## src/rtl/csi2_rx_pkg.sv

```systemverilog
// Shared definitions for the CSI-2 receive path: calibration FSM states and
// the delay-line tap width helper.
package csi2_rx_pkg;

  typedef enum logic [2:0] {
    IDLE    = 3'd0,
    REWIND  = 3'd1,
    SETTLE  = 3'd2,
    MEASURE = 3'd3,
    STEP    = 3'd4,
    APPLY   = 3'd5,
    DONE    = 3'd6
  } cal_state_t;

  function automatic int calTapWidth(input int taps);
    return (taps > 1) ? $clog2(taps) : 1;
  endfunction

  localparam int CAL_DEFAULT_TAPS = 32;
  localparam int CAL_TAP_W        = calTapWidth(CAL_DEFAULT_TAPS);

endpackage

```

## src/rtl/csi2_lane_eye_tracker.sv

```systemverilog
// Per-lane eye tracker: counts sync hits per window, classifies each tap and
// keeps the longest run of good taps, yielding the tap centred on that run.
module csi2_lane_eye_tracker
  import csi2_rx_pkg::*;
#(
  parameter int TAPS          = 32,
  parameter int WINDOW_CYCLES = 4096,
  parameter int MIN_HITS      = 4
) (
  input  logic                         ref_clk_i,
  input  logic                         ref_srst_i,
  input  logic                         i_clear,
  input  logic                         i_clearHits,
  input  logic                         i_count,
  input  logic                         i_evaluate,
  input  logic [calTapWidth(TAPS)-1:0] i_index,
  input  logic                         i_hit,
  output logic [calTapWidth(TAPS)-1:0] o_target,
  output logic                         o_found
);

  localparam int TAP_W = calTapWidth(TAPS);
  localparam int HIT_W = $clog2(WINDOW_CYCLES + 1);
  localparam int LEN_W = $clog2(TAPS + 1);
  localparam logic [HIT_W-1:0] MIN_HITS_V = HIT_W'(MIN_HITS);

  logic [HIT_W-1:0] r_hits;
  logic [HIT_W:0]   w_hitsSum;
  logic [HIT_W-1:0] w_hitsSat;
  logic [HIT_W-1:0] w_hitsFinal;
  logic             w_good;
  logic [LEN_W-1:0] r_runLen;
  logic [LEN_W-1:0] r_bestLen;
  logic [LEN_W-1:0] w_runLenNext;
  logic [LEN_W-1:0] w_bestLenM1;
  logic [TAP_W-1:0] r_runStart;
  logic [TAP_W-1:0] r_bestStart;

  assign w_hitsSum    = {1'b0, r_hits} + {{HIT_W{1'b0}}, i_hit};
  assign w_hitsSat    = w_hitsSum[HIT_W] ? {HIT_W{1'b1}} : w_hitsSum[HIT_W-1:0];
  // The decision includes a hit arriving in the final window cycle.
  assign w_hitsFinal  = i_count ? w_hitsSat : r_hits;
  assign w_good       = (w_hitsFinal >= MIN_HITS_V);
  assign w_runLenNext = r_runLen + LEN_W'(1);
  assign w_bestLenM1  = r_bestLen - LEN_W'(1);

  assign o_found  = (r_bestLen != '0);
  assign o_target = o_found ? (r_bestStart + TAP_W'(w_bestLenM1 >> 1)) : '0;

  always_ff @(posedge ref_clk_i or posedge ref_srst_i) begin
    if (ref_srst_i) begin
      r_hits <= '0;
    end else if (i_clearHits) begin
      r_hits <= '0;
    end else if (i_count) begin
      r_hits <= w_hitsSat;
    end
  end

  // Strictly-greater update keeps the first of equal-length runs.
  always_ff @(posedge ref_clk_i or posedge ref_srst_i) begin
    if (ref_srst_i) begin
      r_runLen    <= '0;
      r_runStart  <= '0;
      r_bestLen   <= '0;
      r_bestStart <= '0;
    end else if (i_clear) begin
      r_runLen    <= '0;
      r_runStart  <= '0;
      r_bestLen   <= '0;
      r_bestStart <= '0;
    end else if (i_evaluate) begin
      if (w_good) begin
        r_runLen <= w_runLenNext;
        if (r_runLen == '0) begin
          r_runStart <= i_index;
        end
        if (w_runLenNext > r_bestLen) begin
          r_bestLen   <= w_runLenNext;
          r_bestStart <= (r_runLen == '0) ? i_index : r_runStart;
        end
      end else begin
        r_runLen <= '0;
      end
    end
  end

endmodule

```

## src/rtl/csi2_delay_cal.sv

```systemverilog
// D-PHY data-lane delay calibration: sweeps every tap, measures SoT sync hits
// per lane and parks each lane in the middle of its widest good window.
module csi2_delay_cal
  import csi2_rx_pkg::*;
#(
  parameter int DATA_LANES    = 2,
  parameter int TAPS          = 32,
  parameter int SETTLE_CYCLES = 16,
  parameter int WINDOW_CYCLES = 4096,
  parameter int MIN_HITS      = 4
) (
  input  logic                                    ref_clk_i,
  input  logic                                    ref_srst_i,
  input  logic                                    start_i,
  input  logic [DATA_LANES-1:0]                   sync_hit_i,
  output logic [DATA_LANES-1:0]                   inc_delay_o,
  output logic                                    busy_o,
  output logic                                    done_o,
  output logic [DATA_LANES-1:0]                   lane_ok_o,
  output logic [DATA_LANES*calTapWidth(TAPS)-1:0] tap_o
);

  localparam int TAP_W   = calTapWidth(TAPS);
  localparam int CNT_MAX = (SETTLE_CYCLES > WINDOW_CYCLES) ? SETTLE_CYCLES : WINDOW_CYCLES;
  localparam int CNT_W   = $clog2(CNT_MAX + 1);
  localparam logic [TAP_W-1:0] TAP_MAX    = TAP_W'(TAPS - 1);
  localparam logic [CNT_W-1:0] SETTLE_END = CNT_W'(SETTLE_CYCLES - 1);
  localparam logic [CNT_W-1:0] WINDOW_END = CNT_W'(WINDOW_CYCLES - 1);

  cal_state_t              r_state;
  cal_state_t              w_nextState;
  logic [CNT_W-1:0]        r_cnt;
  logic [TAP_W-1:0]        r_idx;
  logic [TAP_W-1:0]        r_tap [DATA_LANES];
  logic [DATA_LANES-1:0]   r_laneOk;
  logic                    r_done;
  logic [TAP_W-1:0]        w_target [DATA_LANES];
  logic [DATA_LANES-1:0]   w_found;
  logic [DATA_LANES-1:0]   w_tapNz;
  logic [DATA_LANES-1:0]   w_tapMiss;
  logic [DATA_LANES-1:0]   w_inc;
  logic                    w_startAcc;
  logic                    w_sweepBegin;
  logic                    w_settle;
  logic                    w_measure;
  logic                    w_evaluate;

  for (genvar n = 0; n < DATA_LANES; n++) begin : g_lane
    assign w_tapNz[n]   = (r_tap[n] != '0);
    assign w_tapMiss[n] = (r_tap[n] != w_target[n]);
    assign tap_o[n*TAP_W +: TAP_W] = r_tap[n];

    csi2_lane_eye_tracker #(
      .TAPS          (TAPS),
      .WINDOW_CYCLES (WINDOW_CYCLES),
      .MIN_HITS      (MIN_HITS)
    ) u_tracker (
      .ref_clk_i   (ref_clk_i),
      .ref_srst_i  (ref_srst_i),
      .i_clear     (w_sweepBegin),
      .i_clearHits (w_settle),
      .i_count     (w_measure),
      .i_evaluate  (w_evaluate),
      .i_index     (r_idx),
      .i_hit       (sync_hit_i[n]),
      .o_target    (w_target[n]),
      .o_found     (w_found[n])
    );
  end

  always_ff @(posedge ref_clk_i or posedge ref_srst_i) begin
    if (ref_srst_i) begin
      r_state <= IDLE;
    end else begin
      r_state <= w_nextState;
    end
  end

  always_comb begin
    w_nextState  = r_state;
    w_inc        = '0;
    w_startAcc   = 1'b0;
    w_sweepBegin = 1'b0;
    w_settle     = 1'b0;
    w_measure    = 1'b0;
    w_evaluate   = 1'b0;
    case (r_state)
      IDLE, DONE: begin
        if (start_i) begin
          w_startAcc = 1'b1;
          if (|w_tapNz) begin
            w_nextState = REWIND;
          end else begin
            w_nextState  = SETTLE;
            w_sweepBegin = 1'b1;
          end
        end
      end
      // Rewinding means wrapping forward through TAPS-1 back to tap 0.
      REWIND: begin
        if (|w_tapNz) begin
          w_inc = w_tapNz;
        end else begin
          w_nextState  = SETTLE;
          w_sweepBegin = 1'b1;
        end
      end
      SETTLE: begin
        w_settle = 1'b1;
        if (r_cnt == SETTLE_END) begin
          w_nextState = MEASURE;
        end
      end
      MEASURE: begin
        w_measure = 1'b1;
        if (r_cnt == WINDOW_END) begin
          w_evaluate  = 1'b1;
          w_nextState = STEP;
        end
      end
      STEP: begin
        w_inc       = '1;
        w_nextState = (r_idx == TAP_MAX) ? APPLY : SETTLE;
      end
      APPLY: begin
        w_inc = w_tapMiss;
        if (w_tapMiss == '0) begin
          w_nextState = DONE;
        end
      end
      default: w_nextState = IDLE;
    endcase
  end

  // Phase counter restarts on every state change.
  always_ff @(posedge ref_clk_i or posedge ref_srst_i) begin
    if (ref_srst_i) begin
      r_cnt <= '0;
    end else if (w_nextState != r_state) begin
      r_cnt <= '0;
    end else if (w_settle || w_measure) begin
      r_cnt <= r_cnt + CNT_W'(1);
    end
  end

  always_ff @(posedge ref_clk_i or posedge ref_srst_i) begin
    if (ref_srst_i) begin
      r_idx <= '0;
    end else if (w_sweepBegin) begin
      r_idx <= '0;
    end else if (r_state == STEP && r_idx != TAP_MAX) begin
      r_idx <= r_idx + TAP_W'(1);
    end
  end

  always_ff @(posedge ref_clk_i or posedge ref_srst_i) begin
    if (ref_srst_i) begin
      for (int n = 0; n < DATA_LANES; n++) begin
        r_tap[n] <= '0;
      end
    end else begin
      for (int n = 0; n < DATA_LANES; n++) begin
        if (w_inc[n]) begin
          r_tap[n] <= (r_tap[n] == TAP_MAX) ? '0 : r_tap[n] + TAP_W'(1);
        end
      end
    end
  end

  always_ff @(posedge ref_clk_i or posedge ref_srst_i) begin
    if (ref_srst_i) begin
      r_laneOk <= '0;
      r_done   <= 1'b0;
    end else begin
      if (w_sweepBegin) begin
        r_laneOk <= '0;
      end else if (r_state == APPLY) begin
        r_laneOk <= r_laneOk | w_found;
      end
      if (w_startAcc) begin
        r_done <= 1'b0;
      end else if (r_state == APPLY && w_nextState == DONE) begin
        r_done <= 1'b1;
      end
    end
  end

  assign inc_delay_o = w_inc;
  assign busy_o      = (r_state != IDLE) && (r_state != DONE);
  assign done_o      = r_done;
  assign lane_ok_o   = r_laneOk;

endmodule

```

## config.mk

```make
export PLATFORM = ihp-sg13g2
export DESIGN_NAME = csi2_delay_cal
export DESIGN_NICKNAME = d
export VERILOG_FILES = /design/src/rtl/csi2_rx_pkg.sv /design/src/rtl/csi2_lane_eye_tracker.sv /design/src/rtl/csi2_delay_cal.sv
export SDC_FILE = /design/constraint.sdc
export NUM_CORES = 1
export LEC_CHECK = 0
export BUFFER_PORTS_ARGS = -buffer_cell sg13g2_buf_2
export CAP_MARGIN = 40
export CORE_UTILIZATION = 40
export CTS_CLUSTER_DIAMETER = 150
export DETAILED_ROUTE_END_ITERATION = 10
export PLACE_DENSITY_LB_ADDON = 0.1
export SYNTH_ARGS = -nofsm -noshare
export SYNTH_HDL_FRONTEND = slang
export SYNTH_SLANG_ARGS = --single-unit
```

## constraint.sdc

```tcl
create_clock -name ref_clk_i -period 2.4 [get_ports ref_clk_i]
set_input_delay 0.12 -clock ref_clk_i [delete_from_list [all_inputs] [get_ports ref_clk_i]]
set_output_delay 0.12 -clock ref_clk_i [all_outputs]
set_load 0.02 [all_outputs]
```

==> results of run 1 <==
==> worst register-to-register path, stage by stage (launching register included) <==
cell and delay, ns:
dfrbpq_2 0.21, or2_1 0.12, a21o_1 0.12, a221oi_1 0.23, buf_1 0.13, mux2_1 0.15, or4_1 0.20, nor4_2 0.17
and4_1 0.21, buf_1 0.08, o21ai_1 0.13, nor4_2 0.14, or2_2 0.16, buf_8 0.09, nor2_1 0.04
==> worst min path at each step <==
stage	startpoint	to	slack [ns]
4_1_cts	sync_hit_i[0]	g_lane[0].u_tracker.r_hits[0]	0.1
3_5_place_dp	lane_ok_o[1]	lane_ok_o[1]	0.28
3_3_place_gp	lane_ok_o[0]	lane_ok_o[0]	0.28
6_report	sync_hit_i[0]	g_lane[0].u_tracker.r_hits[0]	0.12
2_1_floorplan	start_i	done_o	0.19
5_1_grt	sync_hit_i[0]	g_lane[0].u_tracker.r_hits[0]	0.09
==> report_power, final <==
group | switching [uW] | internal [uW] | total [uW]
logic | 143 | 156 | 298
clock network | 524 | 1010 | 1530
registers | 71.8 | 2460 | 2530
==> flip-flops by register name, indices dropped and copies added, names as in the netlist <==
signal	count
g_lane.u_tracker.r_hits	26
r_cnt	13
g_lane.u_tracker.r_bestLen	12
g_lane.u_tracker.r_runLen	12
g_lane.u_tracker.r_bestStart	10
g_lane.u_tracker.r_runStart	10
tap_o	10
r_idx	5
r_state	3
lane_ok_o	2
done_o	1
==> cells by family after synthesis <==
family                 after synthesis  share of synthesized area (%)
AND/OR/NAND/NOR                    376                           26.1
AO/OA/AOI/OAI                      182                           14.7
buffers and inverters              129                           8.16
flip-flops                         104                           39.1
XOR/XNOR                            71                           7.91
multiplexers                        29                           4.05
==> cell type report <==
cell class / instances / area share [%]
inverter: 41 / 1.61
clock buffer: 17 / 5.31
sequential: 104 / 36.2
clock inverter: 8 / 0.308
timing repair buffer: 131 / 7.55
multi-input combinational: 658 / 49.0
==> cell usage after synthesis, drive strengths merged, types with 14 or more instances <==
library cell  count
nand3            23
or2              17
dfrbpq          104
buf              88
inv              41
a21oi            70
and2             27
o21ai            76
mux2             29
nor4             20
nor2b            14
xor2             27
nor3             35
nor2             85
nand2b           18
xnor2            44
a221oi           17
nand2            87
==> repair_timing <==
item	in CTS	in global routing
setup endpoints to repair	2	15
resized for setup	8	18
setup buffers	4	22
hold endpoints to repair	1	0
hold buffers	1	0
pin swaps	6	20
==> per-layer routing <==
layer   vias up  GRT usage (%)  part of all wire, %
Metal3      110           11.5                   45
Metal2     2876           17.2                   52
Metal4        0         0.0286                  2.3
Metal5        -              0                    0
Metal1     3229              -                    -
==> metrics by stage <==
step	instances	total power [uW]
final	959	4360
after global routing	959	4500
after CTS	937	4390
after detailed placement	907	2840
after global placement	907	2830
after floorplan	891	2790
==> impl_metrics.json, run 1 <==
{
  "cts.sinks": 104,
  "synthFlopType": "dfrbpq_1",
  "netlist_top_cells_area": "dfrbpq_1 39%, o21ai_1 5.3%, xnor2_1 4.9%",
  "dieArea_mm2": 0.0464,
  "cts_tree": "done",
  "max_cap_violations": 0,
  "ant_nets": 0,
  "gp_congestion": 0.460,
  "crit_start": "g_lane[0].u_tracker.r_bestStart[1]",
  "rsz0062_at_grt": "yes",
  "via_per_inst": 6.48,
  "fin_tns_setup_ns": 0,
  "synth_area_mm2": 0.0130,
  "maxSlewHeadroom_pct": 85.8,
  "critPathKind": "reg -> out",
  "core-area_mm2": 0.0320,
  "wl_um": 23800,
  "final_core_util_pct": 44.2,
  "drive_gt1_share_pct": 10.7,
  "antenna_cells": 0,
  "numCtsBuffers": 17,
  "r2r_start": "g_lane[0].u_tracker.r_bestStart[1]",
  "syn_nets": 896,
  "clkLatencyLatePin_ns": 0.30,
  "ys_seq_area_share_pct": 39.1,
  "syn_avg_cell_area_um2": 14.6,
  "reg2reg_depth": 14,
  "timing.hold.ws_ns": 0.125,
  "fin_ws_ns": 0.0422,
  "first_pass_iters": 4,
  "path_clk_slew_ns": 0.03,
  "period_share_pct": 98.2,
  "grt_overflow_total": 0,
  "cp_top_family": "simple AND/OR/NAND/NOR gates",
  "status": "finished, violations left",
  "dp.final_hpwl_um": 18200,
  "start_kind": "register",
  "port_buffers": 20,
  "synthCells": 891,
  "crit_slowest_cell": "a221oi_1",
  "ys_types": 36,
  "ir_drop_uv": 3910,
  "ys_seq_elements": 104,
  "chipHeight_um": 216,
  "yosys_warnings": 1,
  "hold_viol": 0,
  "metal3_wirelength_um": 10800,
  "cp.depth": 13,
  "fillerInstances": 2003,
  "start_util_pct": 40.8,
  "fp-row-count": 47,
  "drv_slew": 0,
  "tap-cell-count": 0,
  "power.density_mw_per_mm2": 309,
  "hold_path_class": "in -> reg",
  "areaGrowthSynthToFinish_pct": 8.35,
  "regArea_mm2": 0.00511,
  "via_count": 6215,
  "setup_viol": 0,
  "track_usage_pct": 7.05,
  "drv_fanout": 1,
  "r2r-end": "r_cnt[9]",
  "crit_buf_inv": 4,
  "leakagePower_uw": 1.18,
  "multiInputGateArea_mm2": 0.00693,
  "grt_max_degree": 17,
  "violations": "fanout limit",
  "avgRoutedWirePerCell_um": 24.8,
  "wl_metal2_um": 12500,
  "endpoint": "inc_delay_o[0]",
  "fin_crit_ns": 2.36,
  "grt_pass1_wl_um": 39000,
  "worst_pin_slew_ns": 0.357,
  "grt_pass1_vias": 6323,
  "crit_path_cell_trace": "or2_1 > a21o_1 > a221oi_1 > buf_1 > mux2_1 > or4_1 > nor4_2 > and4_1 > nor2_1 > o21ai_1 > buf_2 > inv_2 > buf_8",
  "antenna_found_initial": 0,
  "worstPathArrival_ns": 2.24,
  "final_cell_mix": "98 x buf_1, 96 x dfrbpq_1, 87 x nand2_1, 79 x nor2_1, 76 x o21ai_1",
  "slowest_delay_ns": 0.23,
  "drt_iter0_drc": 325,
  "regToRegSetupSlack_ns": 0.12,
  "final_nets": 958,
  "hold_depth": 4,
  "h-tree-depth": 4,
  "critPathCaptureType": "output port",
  "max_freq_mhz": 424,
  "yosysTopAreaCell": "dfrbpq_1",
  "fp.dieW_um": 216,
  "path_max_fanout": 6,
  "cts.path.max_buffers": 2,
  "dp_slack_ns": 0.0741,
  "io_pins": 21,
  "synth_top_cell_area_share_pct": 39.1,
  "layout_commonest_cell": "buf_1",
  "post-route-drc-count": 0,
  "wl_metal4_um": 552,
  "final_cell_area_mm2": 0.0141,
  "clock_skew_ns": 0.00298,
  "dpl_cell_area_mm2": 0.0130,
  "cts_root_buffer": "buf_8",
  "critical_path_required_ns": 2.28
}
Power figures use the tool's default switching activity.
==> inputs of run 2 (changes only) <==
--- a/config.mk
+++ b/config.mk
@@ -13,4 +13,5 @@
 export PLACE_DENSITY_LB_ADDON = 0.1
 export SYNTH_ARGS = -nofsm -noshare
 export SYNTH_HDL_FRONTEND = slang
+export SYNTH_HIERARCHICAL = 1
 export SYNTH_SLANG_ARGS = --single-unit
==> impl_metrics.json, run 2 <==
{
  "fp-row-count": 46,
  "clock_skew_ns": 0.00338,
  "top_register": "g_lane.u_tracker/r_hits",
  "gp_congestion": 0.464,
  "crit_buf_inv": 4,
  "drt_iter0_drc": 421,
  "drive_gt1_share_pct": 11.1,
  "antenna_cells": 0,
  "cp_common_cell": "nor4_2",
  "status": "finished, violations left",
  "cts.path.max_buffers": 2,
  "rsz0062_at_grt": "yes",
  "slowest_delay_ns": 0.24,
  "drv_fanout": 1,
  "fin_ws_ns": -0.0118,
  "final_nets": 958,
  "cts_tree": "done",
  "wl_um": 24400,
  "numCtsBuffers": 17,
  "cp_top_family": "simple AND/OR/NAND/NOR gates",
  "max_freq_mhz": 415,
  "tap-cell-count": 0,
  "grt_pass1_wl_um": 39300,
  "worst_pin_slew_ns": 0.507,
  "synthFlopType": "dfrbpq_1",
  "core-area_mm2": 0.0307,
  "yosys_warnings": 5,
  "first_pass_iters": 4,
  "ys_seq_area_share_pct": 40.7,
  "crit_path_cell_trace": "nor2b_2 > a21o_1 > a221oi_1 > a221oi_1 > or2_1 > buf_2 > o21ai_1 > nor4_2 > xor2_1 > nor4_2 > buf_1 > nand4_1 > nand3b_1 > buf_4 > buf_1 > nor4_2",
  "cts_root_buffer": "buf_8",
  "largest_reg_flops": 26,
  "via_count": 6404,
  "path_clk_slew_ns": 0.03,
  "layout_commonest_cell": "dfrbpq_1",
  "final_cell_mix": "98 x dfrbpq_1, 94 x buf_1, 83 x nor2_1, 67 x nand2_1, 52 x inv_1",
  "hold_viol": 0,
  "track_usage_pct": 7.36,
  "antenna_found_initial": 0,
  "cts.sinks": 104,
  "ant_nets": 0,
  "netlist_top_cells_area": "dfrbpq_1 41%, nor2_1 4.9%, xnor2_1 4.9%",
  "io_pins": 21,
  "worstPathArrival_ns": 2.58,
  "syn_nets": 844,
  "ys_types": 39,
  "critPathCaptureType": "register",
  "avgRoutedWirePerCell_um": 25.5,
  "grt_overflow_total": 0,
  "dp_cells": 913,
  "yosysTopAreaCell": "dfrbpq_1",
  "fillerInstances": 1875,
  "dp.final_hpwl_um": 18500,
  "critical_path_required_ns": 2.57,
  "synth_top_cell_area_share_pct": 40.7,
  "period_share_pct": 100,
  "hold_path_class": "in -> reg",
  "timing.hold.ws_ns": 0.123,
  "clkLatencyLatePin_ns": 0.30,
  "fp.dieW_um": 212,
  "maxSlewHeadroom_pct": 79.8,
  "setup_viol": 5,
  "max_cap_violations": 0,
  "synth_common_cells": "104 x dfrbpq_1, 84 x nor2_1, 68 x nand2_1",
  "syn_avg_cell_area_um2": 14.9,
  "start_util_pct": 40.8,
  "chipHeight_um": 212,
  "fin_cells": 959,
  "grt_pass1_vias": 6355,
  "crit_slowest_cell": "a221oi_1",
  "synthCells": 839,
  "power.density_mw_per_mm2": 331,
  "synth_most_common_cell": "dfrbpq_1",
  "leakagePower_uw": 1.10,
  "synth_area_mm2": 0.0125,
  "port_buffers": 20,
  "grt_max_degree": 17,
  "fin_tns_setup_ns": -0.0300,
  "critPathKind": "reg -> reg",
  "reg_top3": "g_lane.u_tracker/r_hits: 26 flops, r_cnt: 13 flops",
  "fin_crit_ns": 2.41,
  "start_kind": "register",
  "post-route-drc-count": 0,
  "via_per_inst": 6.68,
  "h-tree-depth": 4,
  "path_max_fanout": 6,
  "areaGrowthSynthToFinish_pct": 13.3,
  "drv_slew": 0,
  "ys_seq_elements": 104,
  "dieArea_mm2": 0.0449,
  "ir_drop_uv": 4400,
  "violations": "fanout limit, setup timing"
}
[run 2: cell types whose count changed in the layout (fill, tap and decap cells not counted), sizes merged, moves of 9 or more]
| cell | previous run | this run |
|---|---|---|
| a22oi | 6 | 18 |
| mux2 | 29 | 20 |
| nand2 | 87 | 69 |
| nand2b | 18 | 32 |
| nand4 | 8 | 19 |
| nor2b | 14 | 27 |
| nor4 | 20 | 41 |
| o21ai | 76 | 43 |
[run 2: cell families (layout without fill, tap and decap cells)]
kind of cell / after synthesis / in the layout / synth area share [%]
and+or+nand+nor: 403 / 403 / 29.4
buffers and inverters: 85 / 205 / 5.55
xor gates and xnor gates: 66 / 66 / 7.65
DFF: 104 / 104 / 40.7
muxes: 20 / 20 / 2.90
AOI/OAI and AO/OA: 161 / 161 / 13.8
[run 2: final timing paths]
kind,start,endpoint,slack (ns),depth (start not counted)
setup / recovery,g_lane[0].u_tracker/r_bestStart[1],r_cnt[1],-0.01,16
hold / removal,sync_hit_i[0],g_lane[0].u_tracker/r_hits[0],0.12,4
setup reg to reg,g_lane[0].u_tracker/r_bestStart[1],r_cnt[1],-0.01,16
hold reg to reg,lane_ok_o[1],lane_ok_o[1],0.29,2
max in group asynchronous,ref_srst_i,r_cnt[7],1.63,4
min in group asynchronous,ref_srst_i,g_lane[1].u_tracker/r_runLen[0],0.14,2
[run 2: final cells by class]
cell class	count	area [um2]	area share, %
clock buffer	17	749	5.29
clock inverter	8	43.5	0.307
inverter	45	247	1.74
multi-input combinational	650	6890	48.6
sequential	104	5110	36.0
timing repair buffer	135	1140	8.08
[run 2: worst min-delay path: cells and delay by family]
| kind | cells | cell delay (ns) |
|---|---|---|
| AOI/OAI and AO/OA | 2 | 0.15 |
| buffers and inverters | 1 | 0.07 |
| and+or+nand+nor | 1 | 0.04 |
[run 2: repair_timing]
action,4_1_cts,5_1_grt
endpoints found under the setup margin,15,21
pin swaps,11,28
setup buffers,12,16
hold buffers,1,0
hold endpoints to repair,1,0
gates resized for setup,6,34
[run 2: per-stage QoR]
step	power [uW]	util, %	setup slack (ns)	instance area (um2)
floorplan	2960	-	0.125	12500
global placement	3130	42.2	-0.0156	13000
detailed placement	3150	42.2	-0.0995	13000
CTS	4700	45.2	0.00241	13900
global route	4870	46.2	-0.159	14200
finish	4700	46.2	-0.0118	14200
[run 2: power breakdown]
group          internal [uW]  switching, uW  total [uW]
clock network           1010            522        1530
logic                    244            358         602
registers               2490           80.7        2570
[run 2: layer usage]
metal / part of all wire, % / global-route usage, % / routed length [um] / up-vias
Metal5: 0.34 / 0 / 82 / -
Metal4: 3.4 / 0.118 / 829 / 5
Metal3: 41 / 11.1 / 10100 / 157
Metal2: 55 / 19.2 / 13400 / 2979
Metal1: - / - / - / 3263
==> inputs of run 3 (changes only) <==
--- a/config.mk
+++ b/config.mk
@@ -11,6 +11,7 @@
 export CTS_CLUSTER_DIAMETER = 150
 export DETAILED_ROUTE_END_ITERATION = 10
 export PLACE_DENSITY_LB_ADDON = 0.1
+export SKIP_CTS_REPAIR_TIMING = 1
 export SYNTH_ARGS = -nofsm -noshare
 export SYNTH_HDL_FRONTEND = slang
 export SYNTH_HIERARCHICAL = 1
==> impl_metrics.json, run 3 (synthesis results as in run 2) <==
{
  "status": "finished, violations left",
  "violations": "fanout limit",
  "hold_path_class": "in -> reg",
  "cts_tree": "done",
  "dieArea_mm2": 0.0449,
  "tap-cell-count": 0,
  "intPower_uw": 3730,
  "regArea_mm2": 0.00511,
  "dp.final_hpwl_um": 18500,
  "antenna_cells": 0,
  "timing.hold.ws_ns": 0.123,
  "final_cell_mix": "105 x buf_1, 98 x dfrbpq_1, 84 x nor2_1, 67 x nand2_1, 52 x inv_1",
  "port_buffers": 20,
  "ant_nets": 0,
  "gp_congestion": 0.464,
  "grt_overflow_total": 0,
  "crit_slowest_cell": "dfrbpq_2",
  "cts.sinks": 104,
  "first_pass_iters": 4,
  "worstPathArrival_ns": 2.24,
  "core-area_mm2": 0.0307,
  "swShare_pct": 20.3,
  "numCtsBuffers": 17,
  "layout_commonest_cell": "buf_1",
  "path_clk_slew_ns": 0.03,
  "post-route-drc-count": 0,
  "areaGrowthSynthToFinish_pct": 13.0,
  "metal3_wirelength_um": 10200,
  "power_frac_clock_pct": 32.7,
  "hold_depth": 4,
  "reg_top3": "g_lane.u_tracker/r_hits: 26 flops, r_cnt: 13 flops",
  "chipHeight_um": 212,
  "grt_pass1_vias": 6306,
  "path_max_fanout": 7,
  "drv_slew": 0,
  "multiInputGateArea_mm2": 0.00685,
  "fp-row-count": 46,
  "clkLatencyLatePin_ns": 0.30,
  "wl_metal4_um": 724,
  "via_count": 6402,
  "critPathCaptureType": "output port",
  "crit_buf_inv": 2,
  "avgRoutedWirePerCell_um": 25.3,
  "track_usage_pct": 7.30,
  "cts_root_buffer": "buf_8",
  "clock_skew_ns": 0.00338,
  "cp_common_cell": "a221oi_1",
  "drive_gt1_share_pct": 10.1,
  "fp.dieW_um": 212,
  "start_kind": "register",
  "critPathKind": "reg -> out",
  "grt_max_degree": 17,
  "cts.path.max_buffers": 2,
  "h-tree-depth": 4,
  "power.switching_uw": 954,
  "grt_pass1_wl_um": 39000,
  "largest_reg_flops": 26,
  "max_cap_violations": 0,
  "cp.depth": 12,
  "max_freq_mhz": 423,
  "cp_top_family": "compound AO/OA/AOI/OAI gates",
  "period_share_pct": 98.5,
  "rsz0062_at_grt": "yes",
  "top_register": "g_lane.u_tracker/r_hits",
  "maxSlewHeadroom_pct": 79.6,
  "final_nets": 964,
  "leakagePower_uw": 1.10,
  "worst_pin_slew_ns": 0.512,
  "fin_crit_ns": 2.36,
  "antenna_found_initial": 0,
  "drt_iter0_drc": 362,
  "setup_viol": 0,
  "slowest_delay_ns": 0.23,
  "hold_viol": 0,
  "critical_path_required_ns": 2.28,
  "fillerInstances": 1874,
  "combinationalPowerShare_pct": 12.6,
  "final_core_util_pct": 46.0,
  "start_util_pct": 40.8,
  "ir_drop_uv": 4400,
  "drv_fanout": 1,
  "power.density_mw_per_mm2": 331,
  "wl_metal2_um": 13400,
  "reg2reg_depth": 16,
  "wl_um": 24400,
  "io_pins": 21,
  "seqPwrFrac_pct": 54.7,
  "crit_path_cell_trace": "nand2b_2 > a21o_1 > a221oi_1 > a221oi_1 > or2_1 > a21o_1 > nor4_2 > xor2_1 > nor3_2 > a221oi_1 > buf_2 > buf_8",
  "via_per_inst": 6.63
}
-- run 3: cell count changes in the layout (fill, tap and decap cells not counted) --
cell | previous run | this run
nor2_1 | 83 | 84
buf_1 | 94 | 105
nor3_1 | 36 | 35
buf_8 | 6 | 4
nor4_1 | 27 | 31
nor2_2 | 3 | 2
nor3_2 | 6 | 7
buf_2 | 33 | 30
nor4_2 | 14 | 10
-- run 3: through the flow --
| step | total power, uW | setup TNS (ns) | setup WS [ns] | cell area [um2] | std cells |
|---|---|---|---|---|---|
| global route | 4860 | -1.18 | -0.0989 | 14100 | 965 |
| finish | 4690 | 0 | 0.0358 | 14100 | 965 |
| detailed placement | 3150 | -1.15 | -0.0995 | 13000 | 913 |
| global placement | 3130 | -0.154 | -0.0156 | 13000 | 913 |
| CTS | 4690 | -1.77 | -0.233 | 13800 | 938 |
| floorplan | 2960 | 0 | 0.125 | 12500 | 839 |
-- run 3: per-layer routing --
layer | share of wire [%] | track usage [%]
Metal4 | 3.0 | 0.0492
Metal5 | 0.025 | 0
Metal2 | 55 | 19.0
Metal3 | 42 | 11.0
-- run 3: power by group through the flow --
stage                     registers [uW]  logic (uW)  clock network [uW]
final                               2570         589                1530
after detailed placement            2590         558                   0
after global placement              2580         549                   0
after global routing                2580         655                1630
after CTS                           2570         562                1560
after floorplan                     2560         398                   0
-- run 3: worst paths after layout --
path	startpoint	to	slack (ns)
setup / recovery	g_lane[0].u_tracker/r_bestLen[2]	inc_delay_o[0]	0.04
hold / removal	sync_hit_i[0]	g_lane[0].u_tracker/r_hits[0]	0.12
setup reg to reg	g_lane[0].u_tracker/r_bestLen[2]	tap_o[0]	0.04
hold reg to reg	lane_ok_o[1]	lane_ok_o[1]	0.29
max in group asynchronous	ref_srst_i	r_cnt[7]	1.64
min in group asynchronous	ref_srst_i	g_lane[1].u_tracker/r_runLen[0]	0.14
-- run 3: worst min-delay path, stage by stage --
cell	delay, ns
buf_2	0.07
a21o_1	0.11
nand2_1	0.04
a21oi_1	0.05
-- run 3: layout make-up --
cell class / instances / share of cell area (%)
Multi-Input combinational cell: 650 / 48.4
Sequential cell: 104 / 36.1
Timing Repair Buffer: 141 / 8.13
Clock buffer: 17 / 5.30
Inverter: 45 / 1.74
Clock inverter: 8 / 0.308
